**src/rtl/alpha_update_controller.sv**
```systemverilog
// Coefficient update sequencer for the one-pole low-pass filter: alpha = 2*pi*fc / (fs + 2*pi*fc).
// Optional macro ALPHA_SLEW_EN limits alpha_out movement to SLEW_STEP per sample strobe.
module alpha_update_controller #(
  parameter int DATA_WIDTH  = 16,
  parameter int FRAC_WIDTH  = 8,
  parameter int TWO_PI_Q    = 1608,
  parameter int ALPHA_RESET = 0,
  parameter int SLEW_STEP   = 16
) (
  input  logic                  clk,
  input  logic                  rst,
  input  logic                  req_valid,
  output logic                  req_ready,
  input  logic [DATA_WIDTH-1:0] req_fs,
  input  logic [DATA_WIDTH-1:0] req_fc,
  input  logic                  sample_strobe,
  output logic [FRAC_WIDTH-1:0] alpha_out,
  output logic                  alpha_valid,
  output logic                  busy,
  output logic                  div_err
);

  localparam int NW  = DATA_WIDTH + FRAC_WIDTH + 3;
  localparam int DDW = DATA_WIDTH + FRAC_WIDTH + 4;
  localparam int RW  = DDW + 1;
  localparam int QW  = FRAC_WIDTH + 1;
  localparam int CW  = $clog2(QW + 1);
`ifdef ALPHA_SLEW_EN
  localparam logic [FRAC_WIDTH:0] STEP = (FRAC_WIDTH+1)'(SLEW_STEP);
`else
  localparam logic [FRAC_WIDTH:0] STEP = (FRAC_WIDTH+1)'(2 ** FRAC_WIDTH);
`endif

  typedef enum logic [1:0] {IDLE, LOAD, DIV, PEND} state_t;

  state_t                state_q, state_d;
  logic [DATA_WIDTH-1:0] fs_q, fs_d, fc_q, fc_d;
  logic [DDW-1:0]        den_q, den_d;
  logic [RW-1:0]         rem_q, rem_d;
  logic [QW-1:0]         quo_q, quo_d;
  logic [CW-1:0]         cnt_q, cnt_d;
  logic [FRAC_WIDTH-1:0] alpha_q, alpha_d;
  logic                  alpha_valid_q, alpha_valid_d;
  logic                  div_err_q, div_err_d;
  logic                  req_ready_q, req_ready_d;
  logic                  busy_q, busy_d;

  logic [NW-1:0]         num;
  logic [DDW-1:0]        den_calc;
  logic [RW-1:0]         trial;
  logic                  ge;
  logic [FRAC_WIDTH-1:0] target;
  logic [FRAC_WIDTH:0]   diff;

  always_comb begin
    state_d       = state_q;
    fs_d          = fs_q;
    fc_d          = fc_q;
    den_d         = den_q;
    rem_d         = rem_q;
    quo_d         = quo_q;
    cnt_d         = cnt_q;
    alpha_d       = alpha_q;
    alpha_valid_d = 1'b0;
    div_err_d     = div_err_q;
    diff          = '0;

    num      = NW'(TWO_PI_Q) * {{(NW-DATA_WIDTH){1'b0}}, fc_q};
    den_calc = ({{(DDW-DATA_WIDTH){1'b0}}, fs_q} << FRAC_WIDTH) + {1'b0, num};
    // First iteration tests N against D unshifted; later ones shift in a zero bit.
    trial    = (cnt_q == '0) ? rem_q : (rem_q << 1);
    ge       = (trial >= {1'b0, den_q});
    target   = quo_q[QW-1] ? {FRAC_WIDTH{1'b1}} : quo_q[FRAC_WIDTH-1:0];

    case (state_q)
      IDLE: begin
        if (req_valid) begin
          fs_d      = req_fs;
          fc_d      = req_fc;
          div_err_d = 1'b0;
          state_d   = LOAD;
        end
      end
      LOAD: begin
        den_d = den_calc;
        rem_d = {{(RW-NW){1'b0}}, num};
        quo_d = '0;
        cnt_d = '0;
        if (den_calc == '0) begin
          div_err_d = 1'b1;
          state_d   = PEND;
        end else begin
          state_d = DIV;
        end
      end
      DIV: begin
        rem_d = ge ? (trial - {1'b0, den_q}) : trial;
        quo_d = {quo_q[QW-2:0], ge};
        cnt_d = cnt_q + 1'b1;
        if (cnt_q == CW'(QW - 1)) state_d = PEND;
      end
      PEND: begin
        if (sample_strobe) begin
          if (target > alpha_q) begin
            diff = {1'b0, target} - {1'b0, alpha_q};
            if (diff <= STEP) begin
              alpha_d       = target;
              alpha_valid_d = 1'b1;
              state_d       = IDLE;
            end else begin
              alpha_d = alpha_q + STEP[FRAC_WIDTH-1:0];
            end
          end else if (target < alpha_q) begin
            diff = {1'b0, alpha_q} - {1'b0, target};
            if (diff <= STEP) begin
              alpha_d       = target;
              alpha_valid_d = 1'b1;
              state_d       = IDLE;
            end else begin
              alpha_d = alpha_q - STEP[FRAC_WIDTH-1:0];
            end
          end else begin
            alpha_valid_d = 1'b1;
            state_d       = IDLE;
          end
        end
      end
      default: state_d = IDLE;
    endcase

    req_ready_d = (state_d == IDLE);
    busy_d      = (state_d != IDLE);
  end

  always_ff @(posedge clk or posedge rst) begin
    if (rst) begin
      state_q       <= IDLE;
      fs_q          <= '0;
      fc_q          <= '0;
      den_q         <= '0;
      rem_q         <= '0;
      quo_q         <= '0;
      cnt_q         <= '0;
      alpha_q       <= FRAC_WIDTH'(ALPHA_RESET);
      alpha_valid_q <= 1'b0;
      div_err_q     <= 1'b0;
      req_ready_q   <= 1'b1;
      busy_q        <= 1'b0;
    end else begin
      state_q       <= state_d;
      fs_q          <= fs_d;
      fc_q          <= fc_d;
      den_q         <= den_d;
      rem_q         <= rem_d;
      quo_q         <= quo_d;
      cnt_q         <= cnt_d;
      alpha_q       <= alpha_d;
      alpha_valid_q <= alpha_valid_d;
      div_err_q     <= div_err_d;
      req_ready_q   <= req_ready_d;
      busy_q        <= busy_d;
    end
  end

  assign alpha_out   = alpha_q;
  assign alpha_valid = alpha_valid_q;
  assign div_err     = div_err_q;
  assign req_ready   = req_ready_q;
  assign busy        = busy_q;

endmodule
```
**config.mk**
```make
export PLATFORM = ihp-sg13g2
export DESIGN_NAME = alpha_update_controller
export DESIGN_NICKNAME = d
export VERILOG_FILES = /design/src/rtl/alpha_update_controller.sv
export SDC_FILE = /design/constraint.sdc
export NUM_CORES = 1
export LEC_CHECK = 0
export BUFFER_PORTS_ARGS = -buffer_cell sg13g2_buf_4
export CAP_MARGIN = 20
export CORE_MARGIN = 24
export CORE_UTILIZATION = 61
export DETAILED_ROUTE_END_ITERATION = 6
export GPL_TIMING_DRIVEN = 0
export PLACE_DENSITY = 0.92
export SLEW_MARGIN = 20
export SYNTH_ARGS = -nofsm -noshare
export SYNTH_HDL_FRONTEND = slang
export SYNTH_SLANG_ARGS = --single-unit
```
**constraint.sdc**
```tcl
create_clock -name clk -period 5.8 [get_ports clk]
set_input_delay 0.58 -clock clk [delete_from_list [all_inputs] [get_ports clk]]
set_output_delay 0.58 -clock clk [all_outputs]
set_load 0.01 [all_outputs]
```
==> results of run 1 <==
==> per-stage QoR <==
stage	setup WS (ns)	std cells	utilization, %	hold slack [ns]	area [um2]
floorplan	2.816	1432	-	0.2491	18780
global placement	2.165	1479	65.29	0.2601	19460
detailed placement	1.775	1566	67.41	0.2623	20090
CTS	1.735	1583	69.92	0.2711	20840
global route	1.370	1584	69.95	0.2856	20850
finish	1.642	1584	69.95	0.2721	20850
==> cells by family (layout without fill, tap and decap cells) <==
kind of cell	count (synthesis)	count (layout)	synth area share [%]
xor+xnor	162	162	12.53
simple gates	525	525	24.25
compound gates	358	358	19.60
flops	112	112	29.23
buf+inv	210	362	8.108
mux	65	65	6.292
==> synth_stat cells (34+ instances only) <==
master / number / area (um2)
a21oi_1: 89 / 807.4
xor2_1: 38 / 551.6
mux2_1: 64 / 1161
buf_1: 97 / 704.0
dfrbpq_1: 112 / 5487
nand2_1: 130 / 943.5
inv_1: 88 / 479.0
a221oi_1: 43 / 624.2
nand3_1: 36 / 326.6
nor3_1: 44 / 399.2
a22oi_1: 39 / 423.1
xnor2_1: 124 / 1800
o21ai_1: 154 / 1397
nor2_1: 126 / 914.5
nand2b_1: 34 / 308.4
==> routing by layer <==
layer | track usage (%) | wire length, um | vias up
Metal5 | 0 | 44 | -
Metal2 | 27.51 | 20420 | 4832
Metal1 | - | - | 5298
Metal3 | 15.37 | 16510 | 586
Metal4 | 0.6284 | 3569 | 6
==> critical path: cells and delay by family (launching register included) <==
family,cells,cell delay [ns]
AO/OA/AOI/OAI,9,1.37
XOR/XNOR,1,0.11
buffers and inverters,8,1.35
AND/OR/NAND/NOR,7,1.00
flip-flops,1,0.16
==> layout by cell type, fill, tap and decap left out, drive strengths merged, types with 39 or more instances in the layout <==
cell	Yosys	routed
mux2	65	65
nor2	126	126
a22oi	39	39
buf	122	274
a21oi	93	93
inv	88	88
a221oi	43	43
nor3	45	45
dfrbpq	112	112
xnor2	124	124
o21ai	154	154
nand2	130	130
==> sequential cells by signal, indices dropped and copies added, names as in the netlist <==
name and cells:
cnt_q 4, busy 1, quo_q 9, alpha_out 8, rem_q 29, fc_q 16, alpha_valid 1, fs_q 16
div_err 1, den_q 24, state_q 2, req_ready 1
==> cell type report <==
cell class	count	area [um2]
multi-input cells	1110	11770
clock buffers	17	749.3
inverters	88	479.0
flip-flops and latches	112	5487
plain buffers	122	1043
fillers	1434	8956
repair buffers	135	1321
==> worst max path at each step <==
stage / end / slack (ns) / depth (start not counted)
after CTS: rem_q[3] / 1.73 / 25
after detailed placement: state_q[0] / 1.78 / 22
final: rem_q[3] / 1.64 / 25
after global placement: state_q[0] / 2.17 / 19
after global routing: rem_q[3] / 1.37 / 25
after floorplan: state_q[0] / 2.82 / 20
==> metrics, run 1 <==
status finished with violations; failing checks fanout limit; area of the mapped netlist 18780 um2; CTS sink cnt 112; share of post-route cells with drive strength above 1 6.250%; die area 49930 um2; post-detail-place hpwl 32370 um; number of synthesized register bits 112; first-pass GRT wire length 64040 um; Setup Skew 0.01128 ns; cts hold-fix bufs 0; gr usage total 10.54%; post_cts resized 0; Largest stage delay, worst path 0.38 ns; RSZ-0062 raised after global routing no; GRT overflow 0; vias per inst 6.769; Hold EP rem_q[0]; CP arrival 4.31 ns; Max Root-Sink Buffers 2; clk slew on worst S/H paths 0.03 ns; Slew HR 81.83%; reg2reg end rem_q[3]; Initial DRC Count 790; setup tns final 0 ns; post-CTS setup buffers 0; Final min period 4.158 ns; TritonCTS clock tree built; Yosys cell types 35; max-slew violations 0; chip height 223.4 um; worst-case reg-to-reg path depth 25; WL/cell 25.59 um; most frequently used flop master after synthesis dfrbpq_1; Initial Util 63.00%; Final Hold Viols 0; WHS Path Cells 2; Antenna Nets Post-Route 0; worst-path maximum fanout 8; most used cell along the critical path buf_1; gp weighted congestion 0.4834; critical path class reg -> reg; # IOs 48; Peak Freq 240.5 MHz; register area share after synthesis 29.23%; CTS H-tree depth 4; max-fanout violation count 1; crit end category register; Syn Inst Count 1432; Pre-Repair DR Iteration Count 5; die width 223.4 um; vias in the first global route 9965; Net Count, Synth 1468; worst r2r src cnt_q[0]; DRC violation count after routing 0; maxcap violations 0; Layout area overhead 11.03%; antenna violations before repair 0; CTS root buffer buf_8; Num CTS Buffers 17; Final nets 1622; latest clock arrival within the worst-skew pair 0.31 ns; Max stage delay cell, worst path a21oi_1; final WL 40540 um; number of port buffers 47; CORE AREA 29800 um2; pin count of the biggest net entering global routing 17; Worst-Margin Slew 0.4555 ns; Yosys warnings 1; R2R Setup Slk 1.64 ns; Worst Setup SP cnt_q[0]; crit share post-route 71.69%; tap cells 0; floorplan row count 45; worst hold start rem_q[0]; Mean Syn Cell Area 13.11 um2; ant diodes 0; routed vias 10722; crit start category register; Hold Crit Class reg -> reg; WP data required 5.95 ns; Final setup viols 0
Power of run 1 is left out: the tool's default activity adds up to more than one toggle a clock period on the data nets, which glitch-free logic cannot reach.
==> run 2: changes to the inputs <==
ABC_AREA = 1   (was not set)
PLACE_DENSITY = 0.93   (was 0.92)
clock period = 3.87 ns   (was 5.8 ns; I/O delays follow)
==> metrics, run 2 <==
worst-path maximum fanout 8 (unchanged); DRC violation count after routing 0 (unchanged); Initial DRC Count 675 (-15%); share of post-route cells with drive strength above 1 11.14% (+4.9 points); Initial Util 63.42% (+0.42 points); die area 43570 um2 (-13%); WP data required 4.04 ns (-1.91 ns); crit start category register; Worst-Margin Slew 0.2712 ns (-0.1843 ns); XOR/XNOR Fraction of Synth Area 10.78% (-1.7 points); CTS sink cnt 112 (unchanged); CP arrival 3.82 ns (-0.49 ns); first-pass GRT wire length 50440 um (-21%); Layout area overhead 12.03%; Final Hold Viols 0 (unchanged); pin count of the biggest net entering global routing 17 (unchanged); max-slew violations 0 (unchanged); Largest stage delay, worst path 0.21 ns (-0.17 ns); die width 208.7 um (-6.6%); Final min period 3.649 ns (-0.5089 ns); CTS H-tree depth 4 (unchanged); most frequent cells in the layout 209 x nand2_1, 142 x nor2_1, 128 x inv_1; CTS root buffer buf_8; Yosys cell types 36 (+2.9%); most common cell after layout, fill and taps aside nand2_1; crit share post-route 94.29% (+23 points); most frequently used flop master after synthesis dfrbpq_1; Setup Skew 0.004063 ns (-0.007216 ns); number of port buffers 47 (unchanged); routed vias 8563 (-20%); # IOs 48 (unchanged); critical path class reg -> reg; Pre-Repair DR Iteration Count 5 (unchanged); GRT overflow 0 (unchanged); area share of and/or/nand/nor cells after synthesis 28.64% (+4.4 points); clk slew on worst S/H paths 0.03 ns (about the same); vias in the first global route 7907 (-21%); largest family of logic cells by synthesized area simple AND/OR/NAND/NOR gates; Max stage delay cell, worst path dfrbpq_1; Slew HR 89.18% (+7.4 points); setup tns final 0 ns (unchanged); vias per inst 6.273 (-7.3%); crit end category register; status finished with violations; area of the mapped netlist 15760 um2 (-16%); Syn Inst Count 1238 (-14%); area leader, netlist dfrbpq_1; antenna violations before repair 0 (unchanged); latest clock arrival within the worst-skew pair 0.30 ns (about the same); share of the synthesized area in the top cell type 34.82% (+5.6 points); number of synthesized register bits 112 (unchanged); Final Instance Area 17650 um2 (-15%); post-route insts no fill 1365 (-14%); synth top area cells dfrbpq_1 35%, nand2_1 9.6%, xnor2_1 7.1%, nor2_1 6.5%, a21oi_1 6.2%; max FFs per register 29 (unchanged); failing checks fanout limit; maxcap violations 0 (unchanged); RSZ-0062 raised after global routing no; Num CTS Buffers 17 (unchanged); Largest Register rem_q; most used cell along the critical path nand3_1; gr usage total 9.951% (-0.58 points); gp weighted congestion 0.4849 (+0.31%); Hold Slack 0.2620 ns (-0.01010 ns); tap cells 0 (unchanged); CORE AREA 24850 um2 (-17%); final WL 32310 um (-20%); WL/cell 23.67 um (-7.5%); floorplan row count 41 (-8.9%); Synth top cells by count 209 x nand2_1, 142 x nor2_1, 128 x inv_1; max-fanout violation count 1 (unchanged); Mean Syn Cell Area 12.73 um2 (-2.9%); register area share after synthesis 34.82% (+5.6 points); post-detail-place hpwl 26180 um (-19%); count leader, synth nand2_1; chip height 208.7 um (-6.6%); ant diodes 0 (unchanged); Antenna Nets Post-Route 0 (unchanged); Top Registers rem_q (29), den_q (24); Yosys warnings 1 (unchanged); dpl cell area 16820 um2 (-16%); TritonCTS clock tree built; Hold Crit Class in -> reg; Compound-Gate Fraction of Synth Area 14.62% (-5.0 points); dpl cells 1338 (-15%); mux cell area share after synthesis 2.188% (-4.1 points); Max Root-Sink Buffers 2 (unchanged); Final nets 1403 (-14%); Peak Freq 274.0 MHz (+14%); Final setup viols 0 (unchanged); Net Count, Synth 1274 (-13%)
run 2: what timing repair did:
| action | in CTS | in global routing |
|---|---|---|
| hold buffers | 0 | 0 |
| setup buffers | 0 | 10 |
| setup endpoints to repair | 0 | 22 |
| resized for setup | 0 | 4 |
run 2: worst max-delay path, delay by kind of cell (launching register included):
kind                   cells  cell delay [ns]
buffers and inverters      4             0.42
XOR/XNOR                   2             0.32
flip-flops                 1             0.21
AND/OR/NAND/NOR           28             2.54
run 2: area by class of cell:
class                           count  area (um2)
Buffer                             52       595.1
Inverter                          142       816.5
Sequential cell                   112        5487
Multi-Input combinational cell    932        8860
Clock buffer                       17       749.3
Fill cell                        1165        7192
Timing Repair Buffer              110        1147
run 2: stage by stage:
| step | setup WS [ns] | utilization (%) |
|---|---|---|
| after CTS | 0.1584 | 70.73 |
| final | 0.2208 | 71.05 |
| after global routing | 0.001104 | 71.05 |
| after global placement | 0.6287 | 66.17 |
| after floorplan | 1.070 | - |
| after detailed placement | 0.2680 | 67.72 |
run 2: per-layer routing:
metal | vias to the layer above | part of all wire, % | wire [um] | global-route usage [%]
Metal5 | - | 0 | 0 | 0
Metal4 | 0 | 10 | 3258 | 0.8710
Metal3 | 498 | 39 | 12510 | 14.03
Metal2 | 3755 | 51 | 16540 | 26.38
Metal1 | 4310 | - | - | -
run 2: final timing paths:
path                       startpoint  depth (start not counted)  slack [ns]         end
setup reg to reg              fc_q[2]                         34        0.22  state_q[0]
min in group asynchronous         rst                          4        0.67   rem_q[27]
setup / recovery              fc_q[2]                         34        0.22  state_q[0]
max in group asynchronous         rst                          6        2.60    fs_q[15]
hold reg to reg              rem_q[0]                          1        0.30    rem_q[0]
hold / removal              req_fc[4]                          3        0.26     fc_q[4]
run 2: logic make-up after synthesis:
| family | after synthesis |
|---|---|
| simple gates | 553 |
| mux | 19 |
| flops | 112 |
| xor+xnor | 117 |
| compound gates | 243 |
| buf+inv | 194 |
Power of run 2 is left out for the same reason.
